`src/rtl/c17_bist_pkg.sv`:
```
`default_nettype none
// ============================================================================
//  Module      : c17_bist_pkg
//  Description : Shared types and constants for the c17 BIST wrapper:
//                FSM state encoding, LFSR geometry and taps, MISR defaults,
//                and the LFSR step function.
//  Ports       : none (package)
//  Revision    : 1.0 - initial release
// ============================================================================
package c17_bist_pkg;

    typedef enum logic [1:0] {
        ST_IDLE = 2'd0,
        ST_RUN  = 2'd1,
        ST_DONE = 2'd2
    } state_t;

    // 5-bit Fibonacci LFSR, x^5 + x^3 + 1, maximal period 31
    localparam int c_lfsr_w     = 5;
    localparam int c_lfsr_tap_a = 4;
    localparam int c_lfsr_tap_b = 2;

    // Pattern counter width; covers NUM_PATTERNS up to 31 without wrapping
    localparam int c_cnt_w = 5;

    // MISR defaults (x^16 + x^12 + x^5 + 1)
    localparam int          c_def_sig_w     = 16;
    localparam logic [15:0] c_def_misr_poly = 16'h1021;

    function automatic logic [c_lfsr_w-1:0] lfsr_step(input logic [c_lfsr_w-1:0] s);
        return {s[c_lfsr_w-2:0], s[c_lfsr_tap_a] ^ s[c_lfsr_tap_b]};
    endfunction

endpackage
`default_nettype wire

```
`src/rtl/c17_bist_ctrl_misr.sv`:
```
`default_nettype none
// ============================================================================
//  Module      : bist_misr
//  Description : Galois-style multiple-input signature register that folds a
//                2-bit response into its low bits each enabled cycle.
//  Ports       : clk     - clock, rising edge
//                rst_n   - synchronous active-low reset (clears signature)
//                clr     - synchronous clear, takes priority over en
//                en      - absorb din this cycle
//                din     - response bits {N22, N23}
//                sig     - current signature
//                sig_nxt - signature that would be loaded on an enabled edge
//  Revision    : 1.0 - initial release
// ============================================================================
module bist_misr
    import c17_bist_pkg::*;
#(
    parameter int               SIG_W     = c_def_sig_w,
    parameter logic [SIG_W-1:0] MISR_POLY = SIG_W'(c_def_misr_poly)
) (
    input  logic             clk,
    input  logic             rst_n,
    input  logic             clr,
    input  logic             en,
    input  logic [1:0]       din,
    output logic [SIG_W-1:0] sig,
    output logic [SIG_W-1:0] sig_nxt
);

    logic [SIG_W-1:0] r_sig;
    logic [SIG_W-1:0] w_sig_nxt;

    always_comb begin
        w_sig_nxt = {r_sig[SIG_W-2:0], 1'b0}
                  ^ (r_sig[SIG_W-1] ? MISR_POLY : '0)
                  ^ {{(SIG_W-2){1'b0}}, din};
    end

    always_ff @(posedge clk) begin
        if (!rst_n || clr) begin
            r_sig <= '0;
        end else if (en) begin
            r_sig <= w_sig_nxt;
        end
    end

    assign sig     = r_sig;
    assign sig_nxt = w_sig_nxt;

endmodule
`default_nettype wire

```
`src/rtl/c17_bist_ctrl.sv`:
```
`default_nettype none
// ============================================================================
//  Module      : c17_bist_ctrl
//  Description : BIST wrapper for the c17 core. An LFSR drives the five c17
//                inputs, a MISR compacts the two responses, and a 3-state FSM
//                runs NUM_PATTERNS patterns per start pulse, then reports
//                done and pass (signature == GOLDEN_SIG).
//  Ports       : clk, rst_n (sync, active low), start
//                N1,N2,N3,N6,N7 - pattern bits 4..0 to c17
//                N22,N23        - c17 responses
//                busy, done, pass, sig[SIG_W-1:0]
//  Revision    : 1.0 - initial release
// ============================================================================
module c17_bist_ctrl
    import c17_bist_pkg::*;
#(
    parameter int                  NUM_PATTERNS = 31,
    parameter logic [c_lfsr_w-1:0] SEED         = 5'h01,
    parameter int                  SIG_W        = c_def_sig_w,
    parameter logic [SIG_W-1:0]    MISR_POLY    = SIG_W'(c_def_misr_poly),
    parameter logic [SIG_W-1:0]    GOLDEN_SIG   = '0
) (
    input  logic             clk,
    input  logic             rst_n,
    input  logic             start,
    output logic             N1,
    output logic             N2,
    output logic             N3,
    output logic             N6,
    output logic             N7,
    input  logic             N22,
    input  logic             N23,
    output logic             busy,
    output logic             done,
    output logic             pass,
    output logic [SIG_W-1:0] sig
);

    localparam logic [c_cnt_w-1:0] c_last = c_cnt_w'(NUM_PATTERNS - 1);

    state_t               r_state;
    state_t               w_state_nxt;
    logic [c_lfsr_w-1:0]  r_lfsr;
    logic [c_cnt_w-1:0]   r_count;
    logic                 r_pass;
    logic                 w_load;
    logic                 w_last;
    logic                 w_misr_en;
    logic [SIG_W-1:0]     w_sig_nxt;

    // ------------------------------------------------------------------
    // FSM: state register
    // ------------------------------------------------------------------
    always_ff @(posedge clk) begin
        if (!rst_n) begin
            r_state <= ST_IDLE;
        end else begin
            r_state <= w_state_nxt;
        end
    end

    // ------------------------------------------------------------------
    // FSM: next state and control strobes
    // ------------------------------------------------------------------
    always_comb begin
        w_state_nxt = r_state;
        w_load      = 1'b0;
        w_last      = 1'b0;
        w_misr_en   = 1'b0;
        case (r_state)
            ST_IDLE, ST_DONE: begin
                if (start) begin
                    w_state_nxt = ST_RUN;
                    w_load      = 1'b1;
                end
            end
            ST_RUN: begin
                w_misr_en = 1'b1;
                if (r_count == c_last) begin
                    w_last      = 1'b1;
                    w_state_nxt = ST_DONE;
                end
            end
            default: begin
                w_state_nxt = ST_IDLE;
            end
        endcase
    end

    // ------------------------------------------------------------------
    // Pattern generator, pattern counter and pass flag
    // ------------------------------------------------------------------
    always_ff @(posedge clk) begin
        if (!rst_n) begin
            r_lfsr  <= '0;
            r_count <= '0;
            r_pass  <= 1'b0;
        end else if (w_load) begin
            r_lfsr  <= SEED;
            r_count <= '0;
            r_pass  <= 1'b0;
        end else if (r_state == ST_RUN) begin
            // The step taken on the final edge is never absorbed: the MISR
            // freezes in DONE and the next start reloads SEED.
            r_lfsr  <= lfsr_step(r_lfsr);
            r_count <= r_count + 1'b1;
            if (w_last) begin
                // Compare the signature being loaded on this same edge so
                // that pass is valid in the first DONE cycle.
                r_pass <= (w_sig_nxt == GOLDEN_SIG);
            end
        end
    end

    // ------------------------------------------------------------------
    // Response compactor
    // ------------------------------------------------------------------
    bist_misr #(
        .SIG_W     (SIG_W),
        .MISR_POLY (MISR_POLY)
    ) u_misr (
        .clk     (clk),
        .rst_n   (rst_n),
        .clr     (w_load),
        .en      (w_misr_en),
        .din     ({N22, N23}),
        .sig     (sig),
        .sig_nxt (w_sig_nxt)
    );

    // ------------------------------------------------------------------
    // Outputs
    // ------------------------------------------------------------------
    assign {N1, N2, N3, N6, N7} = r_lfsr;
    assign busy = (r_state == ST_RUN);
    assign done = (r_state == ST_DONE);
    assign pass = r_pass;

endmodule
`default_nettype wire

```
`config.mk`:
```
export PLATFORM = asap7
export DESIGN_NAME = c17_bist_ctrl
export DESIGN_NICKNAME = d
export VERILOG_FILES = /design/src/rtl/c17_bist_pkg.sv /design/src/rtl/c17_bist_ctrl_misr.sv /design/src/rtl/c17_bist_ctrl.sv
export SDC_FILE = /design/constraint.sdc
export NUM_CORES = 1
export LEC_CHECK = 0
export BUFFER_PORTS_ARGS = -buffer_cell BUFx2_ASAP7_75t_R
export CAP_MARGIN = 20
export CORE_MARGIN = 2.5
export CORE_UTILIZATION = 45
export CORNER = BC
export CTS_CLUSTER_DIAMETER = 20
export DETAILED_ROUTE_END_ITERATION = 6
export GPL_ROUTABILITY_DRIVEN = 0
export GPL_TIMING_DRIVEN = 0
export PLACE_DENSITY = 0.7
export SYNTH_ARGS = -nofsm -noshare
export SYNTH_HDL_FRONTEND = slang
export SYNTH_SLANG_ARGS = --single-unit
```
`constraint.sdc`:
```
# times in ps, capacitances in fF
create_clock -name clk -period 150 [get_ports clk]
set_input_delay 15 -clock clk [delete_from_list [all_inputs] [get_ports clk]]
set_output_delay 15 -clock clk [all_outputs]
set_load 5 [all_outputs]
```
==> flow_metrics.tcl, run 1 <==
set metrics [dict create \
    fin_cells 267 \
    ys_seq_elements 29 \
    post-place-cells 243 \
    end_kind "output pin" \
    clockBufferDepth 2 \
    wl_m2_um 156 \
    clk_latency_ps 37 \
    die-area_um2 139.1 \
    cap_violations 0 \
    cts_max_level 2 \
    cts-root-buf "BUFx2" \
    synth_cell_types 26 \
    p_leak_nw 19.36 \
    setup_viol 21 \
    drc 0 \
    violations "setup timing" \
    crit_required_ps 135 \
    slowest_delay_ps 50 \
    finalCritPeriodShare_pct 105.2 \
    whs_ps 2.758 \
    ir_drop_mv 4.412 \
    cp_cell_sequence "BUFx6f -> BUFx12f -> AND2x4 -> BUFx6f" \
    diodes 0 \
    total_power_mw 0.6715 \
    timing.fmax_mhz 6335 \
    wl_m4_um 36 \
    power.density_mw_per_mm2 24600 \
    die_h_um 11.79 \
    yosys_warnings 1 \
    synth_cells 167 \
    dr.pass1.iters 2 \
    io_buffers 28 \
    multi_input_area_um2 9.127 \
    via_per_inst 5.993 \
    layout_min_cycle_time_ps 157.9 \
    status "complete, but fails checks" \
    row_count 24 \
    synth_ff_type "DFFHQNx1" \
    regArea_um2 8.500 \
    wl_m3_um 232 \
    synth_area_leaders "DFFHQNx1 41%, OA211x2 12%, OR3x1 8.0%" \
    hold_class "in2reg" \
    crit_family "flip-flops" \
    fin_worst_skew_ps 3.309 \
    syn_area_um2 20.78 \
    die_x_um 11.79 \
    gr-usage-all-layers_pct 4.000 \
    finalWirelength_um 457 \
    crit_top_cell "BUFx6f" \
    layout-drive-gt1-share_pct 55.25 \
    ios 29 \
    grt_pass1_vias 1468 \
    synth_top_area_cell "DFFHQNx1" \
    ant_nets 0 \
    worstPathArrival_ps 143 \
    synth_common_cells "29 x DFFHQNx1, 28 x INVx1, 22 x OA211x2" \
    hold_viol_final 0 \
    cts.sinks 29 \
    clk_pin_slew_ps 21 \
    synth_top_area_share_pct 40.70 \
    tightest_slew_ps 33.21 \
    synth.avg_cell_area_um2 0.1244 \
    cp_slowest_cell "DFFHQNx2" \
    initial_core_util_pct 47.50 \
    cp_num_buf_inv 3 \
    synth.most_common_cell "DFFHQNx1" \
    ys_seq_area_share_pct 40.70 \
    vias 1600 \
    worst_slack_ps -7.858 \
    finalNetCount 223 \
    grt_overflow_total 0 \
    async_reset_ff_share_pct 0 \
    worstSetupPathType "reg2out" \
    dpl.hpwl_um 335.9 \
    relSlewSlack_pct 89.62 \
    syn_to_final_growth_pct 31.37 \
    grt_pass1_wl_um 721 \
    cp_max_fo 2 \
    dr.first_iter.drc_count 58 \
    cts_inserted_buffers 5 \
    core_um2 43.74 \
    grt_max_degree 11 \
    slew_viol_final 0 \
    rsz0062_at_grt "true" \
    startpoint_type "flip-flop" \
    wl_per_cell_um 1.712 \
    syn-num-nets 172 \
    fill_cells 227 \
    cts_tree "built" \
]
[logic make-up after synthesis]
kind of cell    Yosys count  share of synthesized area [%]
buf+inv                  53                          15.93
flops                    29                          40.70
compound gates           34                          18.32
xor+xnor                  5                          3.930
simple gates             46                          21.12
[through the flow]
step                      worst slack (ps)  util, %  setup TNS (ps)  area, um^2
after global routing                -12.92    62.40          -156.1       27.29
after CTS                           -8.848    61.47          -26.71       26.89
after floorplan                     0.1966        -               0       20.85
final                               -7.858    62.40          -52.88       27.29
after detailed placement            -9.207    55.53          -115.8       24.29
after global placement              -8.138    55.53          -81.74       24.29
[flip-flops by register name, indices dropped and copies added, names as in the netlist]
register,flops
r_lfsr,5
r_state,2
r_count,5
u_misr.sig,16
pass,1
[per-layer routing]
layer	track usage, %	up-vias
M6	0	0
M5	1.595	2
M3	8.495	98
M7	0	-
M4	1.620	27
M1	-	654
M2	7.628	819
[cell type report]
cell class	count	share of cell area (%)
multi-input combinational	85	33.44
tap	48	5.128
buffer	23	9.028
timing repair buffer	44	13.84
inverter	30	5.128
sequential	29	31.14
clock buffer	8	2.297
[cell usage in the layout, fill, tap and decap left out, types with 4 or more instances in the layout]
master     n
BUFx2     47
INVx1     27
DFFHQNx1  26
OA211x2   22
OR3x1     19
BUFx6f    13
BUFx3     12
OA21x2     8
AND4x1     6
NAND2x1    4
[worst paths after layout]
kind | start | end | slack [ps] | depth (start not counted)
min | rst_n | r_state[1] | 3 | 3
min reg2reg | r_lfsr[3] | r_lfsr[4] | 51 | 2
max reg2reg | r_state[1] | r_count[3] | -6 | 6
max | r_state[0] | done | -8 | 4
[worst reg2reg max path: stages (launching register included)]
cell and delay [ps]:
DFFHQNx1 41, BUFx6f 17, INVx4 7, BUFx6f 15, OR5x1 38, NAND2x1 10
AND3x2 21
[where the power goes]
| part | switching [mW] | internal, mW | leakage [nW] |
|---|---|---|---|
| clock network | 0.0992 | 0.0776 | 0.391 |
| logic | 0.0822 | 0.0927 | 14.1 |
| registers | 0.00914 | 0.311 | 4.87 |
| total | 0.191 | 0.481 | 19.4 |
[what timing repair did]
| item | CTS | global route |
|---|---|---|
| pin swaps | 3 | 3 |
| gates resized for setup | 27 | 7 |
| gates cloned | 0 | 2 |
| hold endpoints to repair | 2 | 0 |
| endpoints found under the setup margin | 25 | 24 |
| setup buffers | 12 | 1 |
| hold buffers | 1 | 0 |
No activity file was read; power rests on OpenSTA's default activity.
==> inputs of run 2 (changes only) <==
--- a/config.mk
+++ b/config.mk
@@ -5,9 +5,10 @@
 export SDC_FILE = /design/constraint.sdc
 export NUM_CORES = 1
 export LEC_CHECK = 0
+export ABC_AREA = 1
 export BUFFER_PORTS_ARGS = -buffer_cell BUFx2_ASAP7_75t_R
 export CAP_MARGIN = 20
-export CORE_MARGIN = 2.5
+export CORE_MARGIN = 0.75
 export CORE_UTILIZATION = 45
 export CORNER = BC
 export CTS_CLUSTER_DIAMETER = 20
==> flow_metrics.tcl, run 2 <==
set metrics [dict create \
    gr-usage-all-layers_pct 6.825 \
    p_leak_nw 16.87 \
    final_core_util_pct 60.20 \
    ios 29 \
    placed_area_um2 24.17 \
    crit_required_ps 181 \
    ys_seq_area_share_pct 40.79 \
    dr.pass1.iters 2 \
    dpl.hpwl_um 261.8 \
    gr-usage-m2_pct 12.46 \
    wl_m4_um 25 \
    tns_ps 0 \
    syn-num-nets 174 \
    row_count 24 \
    wl_m2_um 134 \
    synthSimpleGateAreaFrac_pct 17.93 \
    die_h_um 8.287 \
    reg2reg_slack_ps 0.6 \
    synth_top_area_cell "DFFHQNx1" \
    fin_worst_skew_ps 2.412 \
    layout_commonest_cell "BUFx2" \
    reg2reg_depth 7 \
    grt_pass1_vias 1433 \
    clk_latency_ps 36 \
    layout-drive-gt1-share_pct 53.92 \
    async_reset_ff_share_pct 0 \
    synth.avg_cell_area_um2 0.1227 \
    startpoint_type "flip-flop" \
    relSlewSlack_pct 87.56 \
    synth_comb_area_leader "compound AO/OA/AOI/OAI gates" \
    clockBufferDepth 2 \
    cts_max_level 2 \
    synth_compound_area_share_pct 24.68 \
    use_m4_pct 3.295 \
    worstSetupPathType "reg2reg" \
    synth_ff_type "DFFHQNx1" \
    finalWirelength_um 357 \
    post-place-cells 245 \
    cts.sinks 29 \
    hold_path_depth 3 \
    layout_min_cycle_time_ps 149.4 \
    r2r_end "r_count[3]" \
    end_kind "flip-flop" \
    synth_adder_area_share_pct 0 \
    clk_pin_slew_ps 19 \
    die_x_um 8.287 \
    core_um2 43.74 \
    hold_viol_final 0 \
    power.density_mw_per_mm2 25290 \
    largest_reg_flops 16 \
    synth_cells 169 \
    dr.first_iter.drc_count 26 \
    grt_overflow_total 0 \
    cts-root-buf "BUFx2" \
    yosys_warnings 1 \
    final_cell_mix "47 x BUFx2, 35 x OA21x2, 29 x INVx1, 29 x DFFHQNx1, 16 x NAND2x1" \
    syn_area_um2 20.73 \
    io_buffers 28 \
    synth_cell_types 22 \
    grt_max_degree 11 \
    status "finished, final reports clean" \
    synth.most_common_cell "OA21x2" \
    ys_seq_elements 29 \
    yosys.area_share.xor_xnor_pct 3.094 \
    cts_tree "built" \
    cts_inserted_buffers 5 \
    finalCritPeriodShare_pct 99.58 \
    tightest_slew_ps 39.82 \
    reg2reg_from "r_state[0]" \
    grtUsagem3_pct 14.41 \
    wl_per_cell_um 1.347 \
    grt_pass1_wl_um 585 \
    cp_max_fo 4 \
    holdCritStartpoint "N22" \
    wl_m3_um 181 \
    top_usage_layer "M3" \
    slew_viol_final 0 \
    synth_area_leaders "DFFHQNx1 41%, OA21x2 17%, NAND2x1 7.6%" \
    timing.fmax_mhz 6695 \
    setup_viol 0 \
    design_area_um2 26.33 \
    die-area_um2 68.67 \
    worstPathArrival_ps 180 \
    fill_cells 256 \
    vias 1443 \
    synth_common_cells "35 x OA21x2, 29 x DFFHQNx1, 29 x INVx1" \
    whs_ps 2.457 \
    initial_core_util_pct 47.40 \
    whs_endpoint "u_misr.sig[1]" \
    hold_class "in2reg" \
    syn_to_final_growth_pct 27.00 \
    ir_drop_mv 4.371 \
    drc 0 \
    synth_top_area_share_pct 40.79 \
    cap_violations 0 \
    ant_nets 0 \
    rsz0062_at_grt "true" \
    diodes 0 \
    finalNetCount 222 \
    via_per_inst 5.445 \
    fin_cells 265 \
]
## run 2: metal layers
metal / share of wire (%) / vias to the layer above
M1: - / 609
M2: 38 / 753
M3: 51 / 56
M4: 7.0 / 25
M5: 4.8 / 0
M6: 0 / 0
M7: 0 / -
## run 2: worst max path at each step
stage                          start    endpoint  slack, ps  depth (start not counted)
after floorplan           r_state[0]  r_count[3]          4                          6
after global placement    r_state[0]  r_count[3]         -3                          6
after detailed placement  r_state[0]  r_count[3]         -4                          6
after CTS                 r_state[0]  r_count[3]       -0.7                          7
after global routing      r_state[0]  r_count[3]         -5                          7
final                     r_state[0]  r_count[3]        0.6                          7
## run 2: critical path, stage by stage (launching register included)
cell,delay (ps)
DFFHQNx1,44
INVx2,11
NAND2x2,13
BUFx6f,17
NOR2x2,10
NAND2x2,15
AND2x2,16
OA21x2,15
## run 2: power by group
| part | switching (mW) | total [mW] | internal [mW] | leakage (nW) |
|---|---|---|---|---|
| clock | 0.0971 | 0.166 | 0.0693 | 0.348 |
| combinational | 0.0908 | 0.178 | 0.0868 | 11.8 |
| sequential | 0.0116 | 0.322 | 0.310 | 4.75 |
| total | 0.200 | 0.666 | 0.466 | 16.9 |
## run 2: kinds of logic after synthesis
family,Yosys count
AO/OA/AOI/OAI,49
flip-flops,29
buffers and inverters,49
XOR/XNOR,4
AND/OR/NAND/NOR,38
## run 2: repair_timing
item                       in CTS  in global routing
setup buffers                   4                  6
resized for setup              11                  7
pin swaps                       1                  3
setup endpoints to repair       1                 17
hold endpoints to repair        3                  0
hold buffers                    2                  0
cloned                          0                  2
## run 2: cell type report
| cell class | count | area (um^2) | share of cell area, % |
|---|---|---|---|
| tap | 48 | 1.400 | 5.316 |
| timing repair buffer | 42 | 3.426 | 13.01 |
| multi-input combinational | 91 | 9.594 | 36.43 |
| buffer | 17 | 1.487 | 5.648 |
| sequential | 29 | 8.456 | 32.12 |
| inverter | 31 | 1.414 | 5.371 |
| clock buffer | 7 | 0.5540 | 2.104 |
## run 2: through the flow
step	setup slack, ps	power (mW)
after floorplan	3.730	0.4633
after global placement	-2.645	0.4898
after detailed placement	-4.027	0.4914
after CTS	-0.6939	0.6598
after global routing	-4.957	0.6865
final	0.6282	0.6660
==> inputs of run 3 (changes only) <==
--- a/config.mk
+++ b/config.mk
@@ -15,6 +15,7 @@
 export DETAILED_ROUTE_END_ITERATION = 6
 export GPL_ROUTABILITY_DRIVEN = 0
 export GPL_TIMING_DRIVEN = 0
+export HOLD_SLACK_MARGIN = 10.0
 export PLACE_DENSITY = 0.7
 export SYNTH_ARGS = -nofsm -noshare
 export SYNTH_HDL_FRONTEND = slang
==> flow_metrics.tcl, run 3 (same netlist as run 2, synthesis figures left out) <==
set metrics [dict create \
    whs_ps 13.98 \
    vias 1456 \
    fin_worst_skew_ps 2.396 \
    use_m4_pct 3.295 \
    wl_m4_um 25 \
    hold_viol_final 0 \
    dpl.hpwl_um 261.8 \
    wl_m2_um 135 \
    layout-drive-gt1-share_pct 54.55 \
    via_per_inst 5.433 \
    die_h_um 8.287 \
    post-place-cells 245 \
    grt_pass1_vias 1451 \
    gr-usage-m2_pct 12.51 \
    reg2reg_from "r_state[0]" \
    whs_endpoint "u_misr.sig[1]" \
    syn_to_final_growth_pct 28.06 \
    regArea_um2 8.456 \
    die_x_um 8.287 \
    finalCritPeriodShare_pct 99.62 \
    rsz0062_at_grt "true" \
    layout_min_cycle_time_ps 149.4 \
    grt_pass1_wl_um 591 \
    cts_inserted_buffers 5 \
    tightest_slew_ps 40.06 \
    wl_per_cell_um 1.343 \
    crit_required_ps 180 \
    largest_reg_flops 16 \
    top_usage_layer "M3" \
    power.density_mw_per_mm2 25170 \
    cts_tree "built" \
    total_power_mw 0.6682 \
    finalNetCount 225 \
    end_kind "flip-flop" \
    die-area_um2 68.67 \
    drc 0 \
    clockBufferDepth 2 \
    layout_commonest_cell "BUFx2" \
    initial_core_util_pct 47.40 \
    ir_drop_mv 4.377 \
    holdCritStartpoint "N22" \
    cts_max_level 2 \
    io_buffers 28 \
    core_um2 43.74 \
    worstSetupPathType "reg2reg" \
    startpoint_type "flip-flop" \
    hold_class "in2reg" \
    relSlewSlack_pct 87.48 \
    dr.pass1.iters 2 \
    row_count 24 \
    wl_m3_um 183 \
    worst_slack_ps 0.5687 \
    design_area_um2 26.55 \
    final_core_util_pct 60.70 \
    gr-usage-all-layers_pct 6.868 \
    ant_nets 0 \
    tns_ps 0 \
    cts.sinks 29 \
    finalWirelength_um 360 \
    p_leak_nw 17.00 \
    r2r_end "r_count[3]" \
    status "finished, final reports clean" \
    grt_overflow_total 0 \
    dr.first_iter.drc_count 15 \
    cp_max_fo 4 \
    final_cell_mix "50 x BUFx2, 35 x OA21x2, 29 x INVx1, 29 x DFFHQNx1, 16 x NAND2x1" \
    clk_latency_ps 36 \
    cap_violations 0 \
    fill_cells 255 \
    setup_viol 0 \
    reg2reg_depth 7 \
    grt_max_degree 11 \
    clk_pin_slew_ps 19 \
    diodes 0 \
    hold_path_depth 4 \
    fin_cells 268 \
    slew_viol_final 0 \
    ios 29 \
    reg2reg_slack_ps 0.6 \
    multi_input_area_um2 9.594 \
    worstPathArrival_ps 180 \
    grtUsagem3_pct 14.65 \
    timing.fmax_mhz 6692 \
    placed_area_um2 24.17 \
    cts-root-buf "BUFx2" \
    post-place-ws_ps -4.027 \
]
-- run 3: cell type report --
cell class	count	area share, %
Buffer	17	5.601
Clock buffer	7	2.087
Inverter	31	5.327
Multi-Input combinational cell	91	36.13
Sequential cell	29	31.85
Tap cell	48	5.272
Timing Repair Buffer	45	13.73
-- run 3: worst max-delay path by stage --
stage | startpoint | to | slack [ps]
6_report | r_state[0] | r_count[3] | 0.6
5_1_grt | r_state[0] | r_count[3] | -5
4_1_cts | r_state[0] | r_count[3] | -0.7
3_5_place_dp | r_state[0] | r_count[3] | -4
3_3_place_gp | r_state[0] | r_count[3] | -3
2_1_floorplan | r_state[0] | r_count[3] | 4
-- run 3: where the power goes --
| group | switching (mW) | leakage (nW) | internal, mW | total (mW) |
|---|---|---|---|---|
| clock | 0.0973 | 0.348 | 0.0693 | 0.167 |
| sequential | 0.0117 | 4.75 | 0.310 | 0.322 |
| combinational | 0.0914 | 11.9 | 0.0881 | 0.180 |
| total | 0.200 | 17.0 | 0.468 | 0.668 |
-- run 3: layer usage --
metal	up-vias	share of wire, %
M1	615	-
M5	0	4.4
M3	56	51
M7	-	0
M2	760	38
M4	25	6.9
M6	0	0
-- run 3: critical path, stage by stage (launching register included) --
cell and delay [ps]:
DFFHQNx1 44, INVx2 11, NAND2x2 13, BUFx6f 17, NOR2x2 10, NAND2x2 15, AND2x2 16, OA21x2 15
-- run 3: timing repair --
action,4_1_cts,5_1_grt
pin swaps,1,3
hold buffers,5,0
setup endpoints to repair,1,17
setup buffers,4,6
resized for setup,11,7
endpoints found under the hold margin,4,0
gates cloned,0,2
